The PDK used here is IHP SG13G2 with a modified .lib file: the timing, capacitance and power values were changed, while the .lef, .gds and wire RC files are unchanged. All results below are for the modified .lib, and differ from what the original PDK gives.

## src/rtl/letter_tx_queue_if.sv

```systemverilog
// letter_tx_queue_if: push side, transmitter handshake and status bundle for letter_tx_queue
interface letter_tx_queue_if #(parameter int DEPTH = 32);
  logic                    data_valid_in;
  logic [4:0]              data_in;
  logic                    flush_in;
  logic                    tx_busy_in;
  logic                    tx_valid_out;
  logic [4:0]              tx_data_out;
  logic [$clog2(DEPTH):0]  count_out;
  logic                    full_out;
  logic                    empty_out;
  logic [15:0]             drop_count_out;
  modport slave (
    input  data_valid_in, data_in, flush_in, tx_busy_in,
    output tx_valid_out, tx_data_out, count_out, full_out, empty_out, drop_count_out
  );
  modport master (
    output data_valid_in, data_in, flush_in, tx_busy_in,
    input  tx_valid_out, tx_data_out, count_out, full_out, empty_out, drop_count_out
  );
endinterface

```

## src/rtl/letter_tx_queue.sv

```systemverilog
// letter_tx_queue: letter FIFO feeding an IR transmitter with inter-letter gap; drop counter enabled by LETTER_TXQ_DROP_COUNT_EN
module letter_tx_queue #(
  parameter int DEPTH      = 32,
  parameter int GAP_CYCLES = 1000
) (
  input logic             clk_in,
  input logic             rst_in,
  letter_tx_queue_if.slave q
);
  localparam int AW = $clog2(DEPTH);
  localparam int CW = AW + 1;
  localparam int GW = $clog2(GAP_CYCLES + 2);

  typedef enum logic [2:0] {IDLE, ISSUE, WAIT_BUSY, WAIT_DONE, GAP} state_t;

  state_t          state, nxt;
  logic [4:0]      mem [DEPTH];
  logic [AW-1:0]   wr_ptr, rd_ptr;
  logic [CW-1:0]   count_nxt;
  logic [GW-1:0]   gap_cnt;
  logic            legal, push, pop;

  assign legal     = q.data_valid_in && q.data_in <= 5'd25 && !q.flush_in;
  assign pop       = state == WAIT_BUSY && q.tx_busy_in && !q.flush_in;
  assign push      = legal && (!q.full_out || pop);
  assign count_nxt = q.flush_in ? '0 : q.count_out + CW'(push) - CW'(pop);
  assign q.tx_valid_out = state == ISSUE;

  // letter storage, deliberately left out of reset
  always_ff @(posedge clk_in)
    if (push) mem[wr_ptr] <= q.data_in;

  // pointers and registered occupancy flags, all derived from the same next count
  always_ff @(posedge clk_in or posedge rst_in)
    if (rst_in) begin
      wr_ptr      <= '0;
      rd_ptr      <= '0;
      q.count_out <= '0;
      q.full_out  <= 1'b0;
      q.empty_out <= 1'b1;
    end else begin
      wr_ptr      <= q.flush_in ? '0 : wr_ptr + AW'(push);
      rd_ptr      <= q.flush_in ? '0 : rd_ptr + AW'(pop);
      q.count_out <= count_nxt;
      q.full_out  <= count_nxt == CW'(DEPTH);
      q.empty_out <= count_nxt == '0;
    end

  // transmit FSM state, gap timer and issued-letter latch
  always_ff @(posedge clk_in or posedge rst_in)
    if (rst_in) begin
      state         <= IDLE;
      gap_cnt       <= '0;
      q.tx_data_out <= '0;
    end else begin
      state   <= nxt;
      gap_cnt <= state == GAP ? gap_cnt + GW'(1) : '0;
      if (state == IDLE && nxt == ISSUE) q.tx_data_out <= mem[rd_ptr];
    end

  // transmit FSM next state; a flush before the pop abandons the letter
  always_comb begin
    nxt = state;
    case (state)
      IDLE:      nxt = (!q.empty_out && !q.tx_busy_in && !q.flush_in) ? ISSUE : IDLE;
      ISSUE:     nxt = q.flush_in ? IDLE : WAIT_BUSY;
      WAIT_BUSY: nxt = q.flush_in ? IDLE : q.tx_busy_in ? WAIT_DONE : WAIT_BUSY;
      WAIT_DONE: nxt = q.tx_busy_in ? WAIT_DONE : (GAP_CYCLES == 0) ? IDLE : GAP;
      GAP:       nxt = (gap_cnt == GW'(GAP_CYCLES - 1)) ? IDLE : GAP;
      default:   nxt = IDLE;
    endcase
  end

`ifdef LETTER_TXQ_DROP_COUNT_EN
  logic drop;
  assign drop = legal && q.full_out && !pop;

  // saturating count of legal pushes lost to a full queue
  always_ff @(posedge clk_in or posedge rst_in)
    if (rst_in) q.drop_count_out <= '0;
    else if (drop && q.drop_count_out != 16'hFFFF) q.drop_count_out <= q.drop_count_out + 16'd1;
`else
  assign q.drop_count_out = '0;
`endif
endmodule
```

## src/flat_wrapper.sv

```systemverilog
// flat-port wrapper written by rule: the top's interface ports become plain ports
module letter_tx_queue_flat 
#(
  parameter int DEPTH      = 32,
  parameter int GAP_CYCLES = 1000
)
  (clk_in, rst_in, q_data_valid_in, q_data_in, q_flush_in, q_tx_busy_in, q_tx_valid_out, q_tx_data_out, q_count_out, q_full_out, q_empty_out, q_drop_count_out);
  letter_tx_queue_if #(.DEPTH(DEPTH)) q_i ();
  input logic clk_in;
  input logic rst_in;
  input wire logic [$bits(q_i.data_valid_in)-1:0] q_data_valid_in;
  input wire logic [$bits(q_i.data_in)-1:0] q_data_in;
  input wire logic [$bits(q_i.flush_in)-1:0] q_flush_in;
  input wire logic [$bits(q_i.tx_busy_in)-1:0] q_tx_busy_in;
  output wire logic [$bits(q_i.tx_valid_out)-1:0] q_tx_valid_out;
  output wire logic [$bits(q_i.tx_data_out)-1:0] q_tx_data_out;
  output wire logic [$bits(q_i.count_out)-1:0] q_count_out;
  output wire logic [$bits(q_i.full_out)-1:0] q_full_out;
  output wire logic [$bits(q_i.empty_out)-1:0] q_empty_out;
  output wire logic [$bits(q_i.drop_count_out)-1:0] q_drop_count_out;
  assign q_i.data_valid_in = q_data_valid_in;
  assign q_i.data_in = q_data_in;
  assign q_i.flush_in = q_flush_in;
  assign q_i.tx_busy_in = q_tx_busy_in;
  assign q_tx_valid_out = q_i.tx_valid_out;
  assign q_tx_data_out = q_i.tx_data_out;
  assign q_count_out = q_i.count_out;
  assign q_full_out = q_i.full_out;
  assign q_empty_out = q_i.empty_out;
  assign q_drop_count_out = q_i.drop_count_out;
  letter_tx_queue #(.DEPTH(DEPTH), .GAP_CYCLES(GAP_CYCLES)) u_core (.clk_in(clk_in), .rst_in(rst_in), .q(q_i));
endmodule
```

## config.mk

```make
export PLATFORM = ihp-sg13g2
export DESIGN_NAME = letter_tx_queue_flat
export DESIGN_NICKNAME = d
export VERILOG_FILES = /design/src/rtl/letter_tx_queue_if.sv /design/src/rtl/letter_tx_queue.sv /design/src/flat_wrapper.sv
export SDC_FILE = /design/constraint.sdc
export NUM_CORES = 1
export LEC_CHECK = 0
export BUFFER_PORTS_ARGS = -buffer_cell sg13g2_buf_2
export CORE_ASPECT_RATIO = 0.9
export CORE_UTILIZATION = 50
export CTS_CLUSTER_DIAMETER = 60
export DETAILED_ROUTE_END_ITERATION = 10
export GPL_TIMING_DRIVEN = 0
export HOLD_SLACK_MARGIN = 0.12
export LIB_FILES = /design/modified/sg13g2_stdcell_typ_1p20V_25C.lib
export PLACE_DENSITY = 0.76
export SETUP_SLACK_MARGIN = 0.02
export SYNTH_ARGS = -nofsm -noshare
export SYNTH_HDL_FRONTEND = slang
export SYNTH_SLANG_ARGS = --single-unit
```

## constraint.sdc

```tcl
create_clock -name clk_in -period 2.4 [get_ports clk_in]
set_input_delay 0.36 -clock clk_in [delete_from_list [all_inputs] [get_ports clk_in]]
set_output_delay 0.36 -clock clk_in [all_outputs]
set_load 0.01 [all_outputs]
```

## ihp-sg13g2_excerpts/config.mk

```make
# Excerpt of ihp-sg13g2/config.mk
# A value set with ?= is a default, which the design's own settings replace.
export DONT_USE_CELLS += \
sg13g2_lgcp_1 \
sg13g2_sighold \
sg13g2_slgcp_1 \
sg13g2_dfrbp_2
export CORE_MARGIN ?= 17.5
export PLACE_DENSITY ?= 0.65
export MIN_ROUTING_LAYER    ?= Metal2
export MAX_ROUTING_LAYER    ?= Metal5
```

## ihp-sg13g2_excerpts/tech.lef

```lef
# Excerpt of ihp-sg13g2/lef/sg13g2_tech.lef
LAYER Metal2
  TYPE ROUTING ;
  DIRECTION VERTICAL ;
  PITCH 0.48 ;
  WIDTH 0.20 ;
END Metal2
LAYER Metal3
  TYPE ROUTING ;
  DIRECTION HORIZONTAL ;
  PITCH 0.42 ;
  WIDTH 0.20 ;
END Metal3
LAYER Metal4
  TYPE ROUTING ;
  DIRECTION VERTICAL ;
  PITCH 0.48 ;
  WIDTH 0.20 ;
END Metal4
LAYER Metal5
  TYPE ROUTING ;
  DIRECTION HORIZONTAL ;
  PITCH 0.42 ;
  WIDTH 0.20 ;
END Metal5
# Excerpt of ihp-sg13g2/lef/sg13g2_stdcell.lef
SITE CoreSite
  CLASS CORE ;
  SIZE 0.48 BY 3.78 ;
END CoreSite
```

## ihp-sg13g2_excerpts/setRC.tcl

```tcl
# Excerpt of ihp-sg13g2/setRC.tcl
# kohm/um and pF/um, for estimates until the routed wires are extracted.
set_layer_rc -layer Metal2 -resistance 2.53519E-03 -capacitance 1.69121E-04
set_layer_rc -layer Metal3 -resistance 1.54329E-03 -capacitance 1.82832E-04
set_layer_rc -layer Metal4 -resistance 6.31424E-04 -capacitance 1.66454E-04
set_layer_rc -layer Metal5 -resistance 6.84051E-04 -capacitance 8.57431E-05
set_wire_rc -signal -resistance 2.07259E-03 -capacitance 1.73072E-04
set_wire_rc -clock -resistance 2.48603E-03 -capacitance 1.44812E-04
```

## ihp-sg13g2_excerpts/modified/cells.lib

```liberty
/* modified .lib (not the original values) */
/* Excerpt of the modified library that the flow read. Cells: for some kinds of gate, the type with
   the most total area after synthesis (run 1). It also covers part of the worst setup path after
   synthesis (run 1). Delay tables are given for some arcs of that path, cut to the rows and columns
   near its slews and loads. Further tables are examples, with their first few index points only.
   Everything else is left out. */
/* /design/modified/sg13g2_stdcell_typ_1p20V_25C.lib (modified) */
library (sg13g2_stdcell_typ_1p20V_25C) {
  delay_model : table_lookup;
  capacitive_load_unit (1,pf);
  leakage_power_unit : "1pW";
  time_unit : "1ns";
  voltage_unit : "1V";
  input_threshold_pct_fall : 50;
  input_threshold_pct_rise : 50;
  nom_voltage : 1.2;
  output_threshold_pct_fall : 50;
  output_threshold_pct_rise : 50;
  slew_lower_threshold_pct_fall : 20;
  slew_lower_threshold_pct_rise : 20;
  slew_upper_threshold_pct_fall : 80;
  slew_upper_threshold_pct_rise : 80;
  power_lut_template (POWER_7x7ds1) {
    variable_1 : input_transition_time;
    variable_2 : total_output_net_capacitance;
  }
  lu_table_template (TIMING_DELAY_7x7ds1) {
    variable_1 : input_net_transition;
    variable_2 : total_output_net_capacitance;
  }
  power_lut_template (passive_POWER_7x1ds1) {
    variable_1 : input_transition_time;
  }
  cell (sg13g2_a22oi_1) {
    area : 10.8486;
    cell_leakage_power : 87.485;
    pin (Y) {
      direction : "output";
      function : "!((A1*A2)+(B1*B2))";
      timing () {
        related_pin : "A1";
        timing_sense : negative_unate;
        timing_type : combinational;
        cell_rise (TIMING_DELAY_7x7ds1) {
          index_1 ("0.0186, 0.0966");
          index_2 ("0.001, 0.0234, 0.039");
          values ( \
            "0.0789499, 0.270903, 0.402582", \
            "0.119761, 0.31953, 0.451753" \
          );
        }
      }
    }
    pin (A1) {
      direction : "input";
      capacitance : 0.00204838;
      rise_capacitance : 0.00203318;
      fall_capacitance : 0.00206359;
    }
    pin (A2) {
      direction : "input";
      capacitance : 0.00204316;
      rise_capacitance : 0.00207706;
      fall_capacitance : 0.00200926;
    }
    pin (B1) {
      direction : "input";
      capacitance : 0.00200499;
      rise_capacitance : 0.00209553;
      fall_capacitance : 0.00191446;
    }
    pin (B2) {
      direction : "input";
      capacitance : 0.00199016;
      rise_capacitance : 0.002032;
      fall_capacitance : 0.00194832;
    }
  }
  cell (sg13g2_and3_1) {
    area : 12.7008;
    cell_leakage_power : 105.597;
    pin (X) {
      direction : "output";
      function : "(A*B*C)";
      timing () {
        related_pin : "A";
        timing_sense : positive_unate;
        timing_type : combinational;
        cell_rise (TIMING_DELAY_7x7ds1) {
          index_1 ("0.0186, 0.0966");
          index_2 ("0.001, 0.0234, 0.039");
          values ( \
            "0.128558, 0.236676, 0.299544", \
            "0.174031, 0.28288, 0.346159" \
          );
        }
      }
    }
    pin (A) {
      direction : "input";
      capacitance : 0.00256108;
      rise_capacitance : 0.00255389;
      fall_capacitance : 0.00256826;
    }
    pin (B) {
      direction : "input";
      capacitance : 0.00253955;
      rise_capacitance : 0.0025821;
      fall_capacitance : 0.00249701;
    }
    pin (C) {
      direction : "input";
      capacitance : 0.0025477;
      rise_capacitance : 0.00260238;
      fall_capacitance : 0.00249303;
    }
  }
  cell (sg13g2_buf_1) {
    area : 7.2576;
    cell_leakage_power : 102.595;
    pin (X) {
      direction : "output";
      function : "A";
      internal_power () {
        related_pin : "A";
        rise_power (POWER_7x7ds1) {
          index_1 ("0.0186, 0.0966");
          index_2 ("0.001, 0.0234, 0.039");
          values ( \
            "0.00628586, 0.00673686, 0.00672528", \
            "0.00598735, 0.00635702, 0.0064415" \
          );
        }
      }
    }
    pin (A) {
      direction : "input";
      capacitance : 0.00172018;
      rise_capacitance : 0.00174247;
      fall_capacitance : 0.00169788;
    }
  }
  cell (sg13g2_buf_16) {
    area : 45.36;
    pin (X) {
      direction : "output";
      function : "A";
      timing () {
        related_pin : "A";
        timing_sense : positive_unate;
        timing_type : combinational;
        cell_rise (TIMING_DELAY_7x7ds1) {
          index_1 ("0.0186, 0.0966");
          index_2 ("0.001, 0.3744, 0.624");
          values ( \
            "0.0805962, 0.187116, 0.250564", \
            "0.134798, 0.243037, 0.306351" \
          );
        }
      }
    }
    pin (A) {
      direction : "input";
      capacitance : 0.0129579;
      rise_capacitance : 0.0131752;
      fall_capacitance : 0.0127406;
    }
  }
  cell (sg13g2_buf_8) {
    area : 23.5872;
    pin (X) {
      direction : "output";
      function : "A";
      timing () {
        related_pin : "A";
        timing_sense : positive_unate;
        timing_type : combinational;
        cell_rise (TIMING_DELAY_7x7ds1) {
          index_1 ("0.0186, 0.0966, 0.174");
          index_2 ("0.001, 0.1872");
          values ( \
            "0.0804534, 0.185344", \
            "0.134897, 0.241481", \
            "0.170317, 0.279729" \
          );
        }
      }
    }
    pin (A) {
      direction : "input";
      capacitance : 0.00650999;
      rise_capacitance : 0.00661873;
      fall_capacitance : 0.00640127;
    }
  }
  cell (sg13g2_dfrbpq_1) {
    area : 48.9888;
    cell_leakage_power : 250.153;
    pin (Q) {
      direction : "output";
      function : "IQ";
      timing () {
        related_pin : "CLK";
        timing_sense : non_unate;
        timing_type : rising_edge;
        cell_rise (TIMING_DELAY_7x7ds1) {
          index_1 ("0.0186, 0.0966");
          index_2 ("0.001, 0.0234, 0.039");
          values ( \
            "0.262604, 0.372214, 0.444985", \
            "0.325723, 0.436299, 0.509265" \
          );
        }
      }
    }
    pin (CLK) {
      direction : "input";
      capacitance : 0.00193878;
      rise_capacitance : 0.00207854;
      fall_capacitance : 0.00177571;
      internal_power () {
        rise_power (passive_POWER_7x1ds1) {
          index_1 ("0.0186, 0.0966, 0.174");
          values ( \
            "0.015576, 0.0150313, 0.0150685" \
          );
        }
      }
    }
    pin (D) {
      direction : "input";
      capacitance : 0.000993734;
      rise_capacitance : 0.000986671;
      fall_capacitance : 0.0010008;
    }
    pin (RESET_B) {
      direction : "input";
      capacitance : 0.00356066;
      rise_capacitance : 0.00356761;
      fall_capacitance : 0.00355487;
    }
    ff (IQ,IQN) {
      clear : "RESET_B'";
      clocked_on : "CLK";
      next_state : "D";
    }
  }
  cell (sg13g2_inv_1) {
    area : 5.4432;
    cell_leakage_power : 35.9118;
    pin (Y) {
      direction : "output";
      function : "!(A)";
      timing () {
        related_pin : "A";
        timing_sense : negative_unate;
        timing_type : combinational;
        cell_rise (TIMING_DELAY_7x7ds1) {
          index_1 ("0.0186, 0.0966");
          index_2 ("0.001, 0.0234");
          values ( \
            "0.0289962, 0.119705", \
            "0.0561651, 0.179604" \
          );
        }
      }
    }
    pin (A) {
      direction : "input";
      capacitance : 0.00275275;
      rise_capacitance : 0.00280243;
      fall_capacitance : 0.00270308;
    }
  }
  cell (sg13g2_mux2_1) {
    area : 18.144;
    cell_leakage_power : 157.657;
    pin (X) {
      direction : "output";
      function : "(!S*A0)+(S*A1)";
      timing () {
        related_pin : "A0";
        timing_sense : positive_unate;
        timing_type : combinational;
        cell_fall (TIMING_DELAY_7x7ds1) {
          index_1 ("0.0186, 0.0966");
          index_2 ("0.001, 0.0234");
          values ( \
            "0.189512, 0.334651", \
            "0.251127, 0.398393" \
          );
        }
      }
      timing () {
        related_pin : "A1";
        timing_sense : positive_unate;
        timing_type : combinational;
        cell_fall (TIMING_DELAY_7x7ds1) {
          index_1 ("0.0186, 0.0966");
          index_2 ("0.001, 0.0234, 0.039");
          values ( \
            "0.189137, 0.334948, 0.408106", \
            "0.250916, 0.398652, 0.472191" \
          );
        }
      }
      internal_power () {
        related_pin : "S";
        rise_power (POWER_7x7ds1) {
          index_1 ("0.0186, 0.0966, 0.174");
          index_2 ("0.001, 0.0234, 0.039");
          values ( \
            "0.0123444, 0.012862, 0.0128994", \
            "0.0122202, 0.0127116, 0.012791", \
            "0.0121778, 0.0125728, 0.0126566" \
          );
        }
      }
    }
    pin (A0) {
      direction : "input";
      capacitance : 0.002002;
      rise_capacitance : 0.00203257;
      fall_capacitance : 0.00197142;
    }
    pin (A1) {
      direction : "input";
      capacitance : 0.00207692;
      rise_capacitance : 0.00210737;
      fall_capacitance : 0.00204647;
    }
    pin (S) {
      direction : "input";
      capacitance : 0.00363622;
      rise_capacitance : 0.00366954;
      fall_capacitance : 0.0036029;
    }
  }
  cell (sg13g2_mux4_1) {
    area : 38.1024;
    pin (X) {
      direction : "output";
      function : "(A0*(!S0*!S1))+(A1*(S0*!S1))+(A2*(!S0*S1))+(A3*(S0*S1))";
      timing () {
        related_pin : "A3";
        timing_sense : positive_unate;
        timing_type : combinational;
        cell_fall (TIMING_DELAY_7x7ds1) {
          index_1 ("0.0186, 0.0966, 0.174");
          index_2 ("0.001, 0.0234, 0.039");
          values ( \
            "0.33471, 0.492552, 0.570632", \
            "0.394345, 0.551912, 0.630495", \
            "0.442935, 0.601567, 0.679797" \
          );
        }
      }
    }
    pin (A0) {
      direction : "input";
      capacitance : 0.00200333;
      rise_capacitance : 0.00203463;
      fall_capacitance : 0.00197202;
    }
    pin (A1) {
      direction : "input";
      capacitance : 0.00198701;
      rise_capacitance : 0.0020164;
      fall_capacitance : 0.00195764;
    }
    pin (A2) {
      direction : "input";
      capacitance : 0.00200236;
      rise_capacitance : 0.00203242;
      fall_capacitance : 0.0019723;
    }
    pin (A3) {
      direction : "input";
      capacitance : 0.00204682;
      rise_capacitance : 0.00207604;
      fall_capacitance : 0.0020176;
    }
    pin (S0) {
      direction : "input";
      capacitance : 0.00593912;
      rise_capacitance : 0.00707808;
      fall_capacitance : 0.00480017;
    }
    pin (S1) {
      direction : "input";
      capacitance : 0.003613;
      rise_capacitance : 0.00365278;
      fall_capacitance : 0.00357322;
    }
  }
  cell (sg13g2_nand2_2) {
    area : 10.8864;
    cell_leakage_power : 93.1451;
    pin (Y) {
      direction : "output";
      function : "!(A*B)";
      timing () {
        related_pin : "A";
        timing_sense : negative_unate;
        timing_type : combinational;
        cell_rise (TIMING_DELAY_7x7ds1) {
          index_1 ("0.0186, 0.0966, 0.174");
          index_2 ("0.001, 0.0468");
          values ( \
            "0.0286227, 0.12137", \
            "0.0545607, 0.181093", \
            "0.0670933, 0.228148" \
          );
        }
      }
    }
    pin (A) {
      direction : "input";
      capacitance : 0.00480879;
      rise_capacitance : 0.00488843;
      fall_capacitance : 0.00472917;
    }
    pin (B) {
      direction : "input";
      capacitance : 0.00491329;
      rise_capacitance : 0.00511899;
      fall_capacitance : 0.0047076;
    }
  }
  cell (sg13g2_nor2_1) {
    area : 7.2576;
    cell_leakage_power : 49.7541;
    pin (Y) {
      direction : "output";
      function : "!(A+B)";
      timing () {
        related_pin : "A";
        timing_sense : negative_unate;
        timing_type : combinational;
        cell_rise (TIMING_DELAY_7x7ds1) {
          index_1 ("0.0186, 0.0966");
          index_2 ("0.001, 0.0234");
          values ( \
            "0.0453037, 0.18675", \
            "0.0708594, 0.220363" \
          );
        }
      }
    }
    pin (A) {
      direction : "input";
      capacitance : 0.00197644;
      rise_capacitance : 0.00195792;
      fall_capacitance : 0.00199497;
    }
    pin (B) {
      direction : "input";
      capacitance : 0.00189739;
      rise_capacitance : 0.0019453;
      fall_capacitance : 0.00184947;
    }
  }
  cell (sg13g2_o21ai_1) {
    area : 9.072;
    cell_leakage_power : 55.7216;
    pin (Y) {
      direction : "output";
      function : "!((A1+A2)*B1)";
      timing () {
        related_pin : "A1";
        timing_sense : negative_unate;
        timing_type : combinational;
        cell_rise (TIMING_DELAY_7x7ds1) {
          index_1 ("0.0186, 0.0966");
          index_2 ("0.001, 0.0234");
          values ( \
            "0.0842203, 0.28177", \
            "0.120139, 0.3226" \
          );
        }
      }
    }
    pin (A1) {
      direction : "input";
      capacitance : 0.0023938;
      rise_capacitance : 0.00245957;
      fall_capacitance : 0.00232803;
    }
    pin (A2) {
      direction : "input";
      capacitance : 0.00237183;
      rise_capacitance : 0.00250455;
      fall_capacitance : 0.0022391;
    }
    pin (B1) {
      direction : "input";
      capacitance : 0.00227884;
      rise_capacitance : 0.00234273;
      fall_capacitance : 0.00221494;
    }
  }
  cell (sg13g2_or2_1) {
    area : 9.072;
    cell_leakage_power : 91.916;
    pin (X) {
      direction : "output";
      function : "(A+B)";
      timing () {
        related_pin : "A";
        timing_sense : positive_unate;
        timing_type : combinational;
        cell_rise (TIMING_DELAY_7x7ds1) {
          index_1 ("0.0186, 0.0966, 0.174");
          index_2 ("0.001, 0.0234, 0.039");
          values ( \
            "0.0698947, 0.151703, 0.20556", \
            "0.115978, 0.198435, 0.252357", \
            "0.145696, 0.229231, 0.283103" \
          );
        }
      }
    }
    pin (A) {
      direction : "input";
      capacitance : 0.00170344;
      rise_capacitance : 0.00169692;
      fall_capacitance : 0.00170995;
    }
    pin (B) {
      direction : "input";
      capacitance : 0.00158501;
      rise_capacitance : 0.00162078;
      fall_capacitance : 0.00154924;
    }
  }
  cell (sg13g2_tiehi) {
    area : 7.2576;
    cell_leakage_power : 30.775;
    pin (L_HI) {
      direction : "output";
      function : "1";
    }
  }
  cell (sg13g2_xnor2_1) {
    area : 14.5152;
    cell_leakage_power : 179.186;
    pin (Y) {
      direction : "output";
      function : "!(A^B)";
      timing () {
        related_pin : "A";
        timing_sense : non_unate;
        timing_type : combinational;
        cell_rise (TIMING_DELAY_7x7ds1) {
          index_1 ("0.0186, 0.0966, 0.174");
          index_2 ("0.001, 0.0234, 0.039");
          values ( \
            "0.08377, 0.287079, 0.425574", \
            "0.126184, 0.336618, 0.475674", \
            "0.152533, 0.379405, 0.519662" \
          );
        }
      }
    }
    pin (A) {
      direction : "input";
      capacitance : 0.0037666;
      rise_capacitance : 0.00378884;
      fall_capacitance : 0.00374436;
    }
    pin (B) {
      direction : "input";
      capacitance : 0.00340917;
      rise_capacitance : 0.00342344;
      fall_capacitance : 0.0033949;
    }
  }
}
```

# results with the modified .lib
==> Cells and area after synthesis (run 1), for the excerpt's cell types <==
{ "synth_cells_by_type": {"columns": ["cell", "n", "area_um2"], "rows": [
  ["dfrbpq_1", 196, 9601.8],
  ["mux2_1", 172, 3120.8],
  ["mux4_1", 41, 1562.2],
  ["buf_1", 51, 370.1],
  ["buf_8", 9, 212.3],
  ["nand2_2", 19, 206.8],
  ["nor2_1", 27, 196.0],
  ["buf_16", 4, 181.4],
  ["a22oi_1", 15, 162.7],
  ["xnor2_1", 9, 130.6],
  ["inv_1", 17, 92.5],
  ["and3_1", 5, 63.5],
  ["o21ai_1", 4, 36.3],
  ["or2_1", 2, 18.1],
  ["tiehi", 1, 7.3],
  ["types not in the excerpt (25)", 152, 1709.2],
  ["total", 724, 17671.7]
]} }

==> Worst setup path after synthesis (run 1), arc by arc <==
OpenSTA, ideal clock, no wires.
{ "synth_path_start": {"path_type": "reg2reg", "launch_clk_at_ns": 0.0000} }
{ "synth_arcs": {"columns": ["cell", "arc", "edge_in_out", "input_slew_ns", "fanout", "load_pF", "arc_delay_ns"], "rows": [
  ["dfrbpq_1", "CLK->Q", "rise->rise", 0.0000, 1, 0.0066, 0.2750],
  ["buf_8", "A->X", "rise->rise", 0.0650, 7, 0.0446, 0.1377],
  ["buf_16", "A->X", "rise->rise", 0.0538, 10, 0.0703, 0.1249],
  ["mux4_1", "S0->X", "rise->fall", 0.0472, 1, 0.0020, 0.4154],
  ["mux4_1", "A3->X", "fall->fall", 0.0693, 1, 0.0020, 0.3808],
  ["mux2_1", "A1->X", "fall->fall", 0.0712, 1, 0.0020, 0.2372],
  ["mux2_1", "A0->X", "fall->fall", 0.0654, 1, 0.0010, 0.2265]
]} }
{ "synth_capture": {"arrival_ns": 1.7975, "required_ns": 2.1778, "setup_slack_ns": 0.3802} }

# results with the modified .lib
==> flow_summary.yaml, run 1 <==
timing:
  drv_fanout: 1
  rsz0062_at_grt: "yes"
  setup_ws_ns: -0.0529
  hold_viol_final: 0
  slew_headroom_pct: 83.6
  fmax_mhz: 408
  fin_crit_sh_pct: 102
  fin_setup_tns_ns: -0.0965
  fin_skew_ns: 0.0122
  slew_violations: 0
  tightestPinTransition_ns: 0.412
  setup_viol: 2
  fin_crit_ns: 2.45
min_path:
  hp-class: "in -> reg"
  min-delay-start: "q_data_in[1]"
  whs_path_depth: 2
cells_and_area:
  regArea_um2: 9610
  nNetsFinal: 1033
  stdcell_area_um2: 21500
  drive_gt1_share_pct: 16.3
  syn2layout_area_growth_pct: 21.9
  fin_util_pct: 62.6
  final_cell_mix: "193 x dfrbpq_1, 172 x mux2_1, 160 x tiehi"
  final_common_cell: "dfrbpq_1"
  multi_input_area_um2: 6810
  n_antenna_cell: 0
  final_cells: 1025
  fillers: 1550
floorplan:
  die_h_um: 213
  num_rows: 46
  dieWidth_um: 233
  io_pins: 40
  tap_cells: 0
  dieArea_um2: 49700
  core_um2: 34400
  initial_core_util_pct: 51.4
synth:
  synthCells: 724
  ys.flop_type: "dfrbpq_1"
  synth.area.top_cells: "dfrbpq_1 54%, mux2_1 18%, mux4_1 8.8%"
  yosysSeqAreaShare_pct: 54.3
  syn_area_per_cell_um2: 24.4
  ys_types: 40
  yosysTopAreaCell: "dfrbpq_1"
  syn_area_um2: 17700
  yosys_warnings: 1
  ys_ff_latch: 196
  synth_top_area_share_pct: 54.3
setup_path:
  cp_data_required_time_ns: 2.71
  cp_cell_sequence: "buf_8 > buf_1 > mux4_1 > mux2_1 > mux2_1 > mux2_1 > mux2_1"
  criticalPathCategory: "reg -> reg"
  cp.buffers_inverters: 2
  reg2reg_depth: 7
  slowest_stage: "mux4_1"
  critPathArrivalTime_ns: 2.76
  rr_startpoint: "u_core.rd_ptr[2]"
  cp_common_cell: "mux2_1"
  max_stage_delay_ns: 0.52
  critical_path.top_delay_family: "multiplexers"
  cp-start-kind: "flip-flop"
  cp_max_fo: 5
  crit_start: "u_core.rd_ptr[2]"
  cp-end-kind: "flip-flop"
  path_depth: 7
cts:
  root_buffer: "buf_8"
  clock_sinks: 196
  clk_pin_slew_ns: 0.04
  insertion_delay_ns: 0.53
  cts_tree: "built"
  cts_made_buffers: 49
  clock_path_buffers: 3
  htree_levels: 5
detailed_routing:
  dr.pass1.iters: 5
  wl_per_cell_um: 32.4
  final_antenna_net_count: 0
  vias: 6157
  wirelength_um: 33200
  first_iter_violations: 256
  route.detailed.drc: 0
  viasPerCell: 6.01
global_routing:
  grt_use_total_pct: 8.91
  grt_overflow: 0
  grt_pass1_wl_um: 49400
  grt_max_degree: 17
  grt_pass1_vias: 6585
  antenna_found_initial: 0
pwr:
  ir_drop_uv: 6660
  total_power_mw: 10.0
  cellLeakagePower_nw: 565
  p_per_area_nw_per_um2: 465
placement:
  port_buffers: 18
  dp_hpwl_um: 24500
  routabilityCongestion: 0.437
  place_area_um2: 19400
  placed_cells: 956
job:
  cap_violations: 0
status:
  violations: "max-fanout violations, negative setup slack"
  outcome: "finished with violations"
-- sequential cells by signal (all words and copies together), names as in the netlist --
name and cells:
u_core.mem 160, u_core.gap_cnt 10, u_core.q.count_out 6, u_core.q.tx_data_out 5
u_core.rd_ptr 5, u_core.wr_ptr 5, u_core.state 3, u_core.q.empty_out 1
u_core.q.full_out 1
-- path summary, 6_finish.rpt --
check,end,slack [ns]
max,u_core.q.tx_data_out[0],-0.05
min,u_core.mem[30][1],0.18
max reg2reg,u_core.q.tx_data_out[0],-0.05
min reg2reg,u_core.gap_cnt[0],0.50
max in group asynchronous,u_core.q.tx_data_out[1],1.24
min in group asynchronous,u_core.q.full_out,0.36
-- stage by stage --
stage	setup WS, ns	hold WS [ns]
2_1_floorplan	0.380	0.419
3_3_place_gp	-0.177	0.439
3_5_place_dp	-1.35	0.455
4_1_cts	-0.0697	0.122
5_1_grt	-0.158	0.123
6_report	-0.0529	0.182
-- logic make-up after synthesis --
group                  after synthesis  share of synthesized area, %
buffers and inverters              112                          7.21
AND/OR/NAND/NOR                    140                          7.83
multiplexers                       213                          26.5
flip-flops                         196                          54.3
other                                2                        0.0821
XOR/XNOR                            17                          1.40
AO/OA/AOI/OAI                       44                          2.65
-- power breakdown --
part	switching, mW	total, mW	internal, mW
sequential	0.0468	6.51	6.47
combinational	0.200	0.471	0.272
clock	0.818	3.03	2.21
-- area by class of cell --
type	count	area share, %
plain buffers	94	5.91
clock buffers	53	7.15
inverters	17	0.430
multi-input cells	414	31.6
flip-flops and latches	196	44.6
tie cells	176	5.93
repair buffers	75	4.36
-- what timing repair did --
action                                 in CTS  in global routing
endpoints found under the hold margin       0                  1
pin swaps                                   5                 10
resized for setup                          40                 18
setup buffers                               7                  9
setup endpoints to repair                  45                 13
hold buffers                                0                  1
-- synth_stat cells (all sizes together), types with 8 or more instances --
cell type and instances:
dfrbpq 196, mux2 172, buf 95, mux4 41, nand2 33, nor2 28
nand3 21, inv 17, a21oi 16, a22oi 15, nand4 9, nor4 9
xnor2 9, nor2b 8, nor3 8, xor2 8
-- metal layers --
layer / routed length, um / track usage [%]
Metal5: 0 / 0
Metal4: 899 / 0.283
Metal3: 14900 / 14.7
Metal2: 17400 / 21.4
Power figures use the tool's default switching activity.
==> run 2, diff against run 1 <==
Settings changed: CTS_BUF_LIST set to sg13g2_buf_2.
# results with the modified .lib
==> flow_summary.yaml, run 2 (same netlist as run 1, synthesis figures left out) <==
floorplan:
  core_um2: 34400
  tap_cells: 0
  io_pins: 40
  dieWidth_um: 233
  num_rows: 46
  die_h_um: 213
  dieArea_um2: 49700
  initial_core_util_pct: 51.4
cts:
  clock_sinks: 196
  root_buffer: "buf_2"
  htree_levels: 5
  cts_made_buffers: 49
  cts_tree: "built"
  insertion_delay_ns: 0.66
  clk_pin_slew_ns: 0.09
  clock_path_buffers: 3
timing:
  fmax_mhz: 405
  setup_viol: 4
  slew_headroom_pct: 84.4
  fin_crit_sh_pct: 103
  fin_setup_tns_ns: -0.149
  slew_violations: 0
  tightestPinTransition_ns: 0.392
  rsz0062_at_grt: "yes"
  hold_viol_final: 0
  fin_skew_ns: 0.0375
  setup_ws_ns: -0.0671
  drv_fanout: 1
  fin_crit_ns: 2.47
cells_and_area:
  regMostFlops: "u_core.mem"
  final_cells: 1035
  final_common_cell: "dfrbpq_1"
  final_cell_mix: "194 x dfrbpq_1, 172 x mux2_1, 160 x tiehi"
  reg_top3: "u_core.mem x160, u_core.gap_cnt x10, u_core.q.count_out x6"
  nNetsFinal: 1043
  drive_gt1_share_pct: 16.4
  syn2layout_area_growth_pct: 16.0
  largest_reg_flops: 160
  n_antenna_cell: 0
setup_path:
  reg2reg_depth: 7
  critPathArrivalTime_ns: 2.93
  criticalPathCategory: "reg -> reg"
  cp_data_required_time_ns: 2.87
  cp-end-kind: "flip-flop"
  slowest_stage: "mux4_1"
  critical_path.top_delay_family: "multiplexers"
  cp-start-kind: "flip-flop"
  cp_max_fo: 7
  cp.buffers_inverters: 3
  path_depth: 7
  cp_cell_sequence: "buf_8 > buf_16 > buf_16 > mux4_1 > mux4_1 > mux2_1 > mux2_1"
  max_stage_delay_ns: 0.48
placement:
  placed_cells: 956
  routabilityCongestion: 0.437
  pre_cts_slack_ns: -1.35
  port_buffers: 18
  dp_hpwl_um: 24500
global_routing:
  grt_max_degree: 17
  grt_overflow: 0
  grt_pass1_wl_um: 48700
  antenna_found_initial: 0
  grt_pass1_vias: 6554
  grt_use_total_pct: 8.72
detailed_routing:
  route.metal3.wl_um: 14800
  drt-metal2-wl_um: 17000
  wl_per_cell_um: 31.5
  first_iter_violations: 292
  top_layer_used: "Metal5"
  wirelength_um: 32600
  final_antenna_net_count: 0
  route.detailed.drc: 0
  viasPerCell: 5.89
  vias: 6094
  dr.pass1.iters: 4
  metal4_length_um: 773
pwr:
  p_per_area_nw_per_um2: 390
  cellLeakagePower_nw: 562
  total_power_mw: 8.00
  ir_drop_uv: 4950
min_path:
  hp-class: "in -> async"
job:
  cap_violations: 0
status:
  violations: "max-fanout violations, negative setup slack"
  outcome: "finished with violations"
==> run 2: layer usage <==
layer / vias to the layer above / GRT usage (%)
Metal1: 3200 / -
Metal2: 2780 / 20.6
Metal3: 108 / 14.7
Metal4: 6 / 0.283
Metal5: - / 0
==> run 2: path summary, 6_finish.rpt <==
check	end	start	slack [ns]
max	u_core.q.tx_data_out[0]	u_core.rd_ptr[2]	-0.07
min	u_core.q.full_out	rst_in	0.21
max reg2reg	u_core.q.tx_data_out[0]	u_core.rd_ptr[2]	-0.07
min reg2reg	u_core.gap_cnt[0]	u_core.gap_cnt[0]	0.48
max in group asynchronous	u_core.q.tx_data_out[1]	rst_in	1.37
min in group clk_in	u_core.q.count_out[3]	q_data_valid_in	0.40
==> run 2: repair_timing <==
item / in CTS / in global routing
endpoints found under the hold margin: 11 / 3
hold buffers: 5 / 2
endpoints found under the setup margin: 45 / 31
resized for setup: 39 / 13
setup buffers: 11 / 9
pin swaps: 5 / 10
==> run 2: area by class of cell <==
class	instances	area (um2)
buffer	94	1250
clock buffer	53	481
fill	1660	13900
inverter	17	92.5
multi-input combinational	414	6800
sequential	196	9610
tie	176	1280
timing repair buffer	85	1000
==> run 2: worst register-to-register path, delay by kind of cell (launching register included) <==
family | cells | stage delay, ns
muxes | 4 | 1.56
buffers and inverters | 3 | 0.38
DFF | 1 | 0.36
==> run 2: metrics by stage <==
stage	area, um2	utilization (%)	hold slack, ns
6_report	20500	59.6	0.209
5_1_grt	20500	59.6	0.160
4_1_cts	20300	59.1	0.149
3_5_place_dp	19400	56.4	0.455
3_3_place_gp	19100	55.5	0.439
2_1_floorplan	18900	-	0.419
==> run 2: power by group <==
part	internal, mW	switching, mW
combinational	0.270	0.196
sequential	6.38	0.0452
clock	0.476	0.626
total	7.13	0.868
==> run 3, diff against run 2 <==
Settings changed: MAX_ROUTING_LAYER set to Metal4.
# results with the modified .lib
==> flow_summary.yaml, run 3 (same netlist as run 1, synthesis figures left out) <==
cells_and_area:
  regMostFlops: "u_core.mem"
  final_cell_mix: "194 x dfrbpq_1, 172 x mux2_1, 160 x tiehi"
  fin_util_pct: 59.6
  n_antenna_cell: 0
  final_common_cell: "dfrbpq_1"
  reg_top3: "u_core.mem x160, u_core.gap_cnt x10, u_core.q.count_out x6"
  syn2layout_area_growth_pct: 16.0
  drive_gt1_share_pct: 16.3
  largest_reg_flops: 160
  nNetsFinal: 1042
detailed_routing:
  viasPerCell: 5.84
  wl_per_cell_um: 31.5
  final_antenna_net_count: 0
  vias: 6040
  route.detailed.drc: 0
  wirelength_um: 32600
  drt-metal2-wl_um: 16600
  first_iter_violations: 263
  metal4_length_um: 983
  route.metal3.wl_um: 15000
  dr.pass1.iters: 4
timing:
  whs_ns: 0.215
  setup_viol: 2
  slew_violations: 0
  slew_headroom_pct: 84.4
  setup_ws_ns: -0.112
  fin_crit_sh_pct: 105
  tightestPinTransition_ns: 0.390
  drv_fanout: 1
  fin_skew_ns: 0.0464
  fmax_mhz: 398
  fin_crit_ns: 2.51
  hold_viol_final: 0
  rsz0062_at_grt: "yes"
placement:
  port_buffers: 18
  dp_hpwl_um: 24500
  routabilityCongestion: 0.534
global_routing:
  antenna_found_initial: 0
  grt_use_total_pct: 12.1
  grt_pass1_wl_um: 48700
  grt_max_degree: 17
  grt_pass1_vias: 6579
  grt_overflow: 0
cts:
  clock_sinks: 196
  clock_path_buffers: 3
  cts_tree: "built"
  cts_made_buffers: 49
  root_buffer: "buf_2"
  clk_pin_slew_ns: 0.09
  htree_levels: 5
  insertion_delay_ns: 0.68
floorplan:
  dieWidth_um: 233
  io_pins: 40
  core_um2: 34400
  tap_cells: 0
  die_h_um: 213
  num_rows: 46
  dieArea_um2: 49700
  initial_core_util_pct: 51.4
status:
  outcome: "finished with violations"
  violations: "max-fanout violations, negative setup slack"
setup_path:
  cp_data_required_time_ns: 2.87
  criticalPathCategory: "reg -> reg"
  crit_start: "u_core.rd_ptr[2]"
  rr_startpoint: "u_core.rd_ptr[2]"
  critPathArrivalTime_ns: 2.98
  cp-end-kind: "flip-flop"
  cp-start-kind: "flip-flop"
  cp_max_fo: 7
pwr:
  ir_drop_uv: 4990
  p_per_area_nw_per_um2: 390
  cellLeakagePower_nw: 563
  total_power_mw: 8.00
job:
  cap_violations: 0
min_path:
  hp-class: "in -> async"
-- run 3: path summary, 6_finish.rpt --
check / end / slack (ns) / depth (start not counted)
setup / recovery: u_core.q.tx_data_out[0] / -0.11 / 7
hold / removal: u_core.q.full_out / 0.21 / 3
setup reg to reg: u_core.q.tx_data_out[0] / -0.11 / 7
hold reg to reg: u_core.gap_cnt[0] / 0.49 / 1
max in group asynchronous: u_core.q.tx_data_out[1] / 1.36 / 5
min in group clk_in: u_core.q.count_out[3] / 0.38 / 7
-- run 3: what timing repair did --
| item | in CTS | in global routing |
|---|---|---|
| pin swaps | 5 | 9 |
| hold buffers | 5 | 2 |
| setup buffers | 11 | 8 |
| gates resized for setup | 39 | 14 |
| endpoints found under the hold margin | 11 | 3 |
| setup endpoints to repair | 45 | 30 |
-- run 3: through the flow --
step | setup WS (ns) | std cells | cell area [um2] | TNS (ns)
after global placement | -0.177 | 916 | 19100 | -0.294
after global routing | -0.171 | 1034 | 20500 | -0.718
after detailed placement | -1.35 | 956 | 19400 | -12.92
after CTS | -0.0731 | 1025 | 20300 | -0.185
after floorplan | 0.380 | 898 | 18900 | 0
final | -0.112 | 1034 | 20500 | -0.138
-- run 3: power by group --
part	switching, mW	internal (mW)
Clock	0.631	0.476
Combinational	0.197	0.270
Sequential	0.0466	6.38
-- run 3: layer usage --
metal	up-vias	part of all wire, %	GRT usage, %
Metal5	-	0	-
Metal4	0	3.0	0.275
Metal3	98	46	14.7
Metal2	2747	51	20.5
Metal1	3195	-	-
-- run 3: area by class of cell --
| type | count | area (um2) |
|---|---|---|
| fill | 1661 | 13900 |
| timing repair buffer | 84 | 991 |
| inverter | 17 | 92.5 |
| tie | 176 | 1280 |
| multi-input combinational | 414 | 6800 |
| sequential | 196 | 9610 |
| buffer | 94 | 1250 |
| clock buffer | 53 | 481 |
-- run 3: worst max-delay path, cell delays in order (launching register included) --
cell      delay (ns)
dfrbpq_1        0.36
buf_8           0.15
buf_16          0.12
buf_16          0.11
mux4_1          0.49
mux4_1          0.51
mux2_1          0.33
mux2_1          0.26
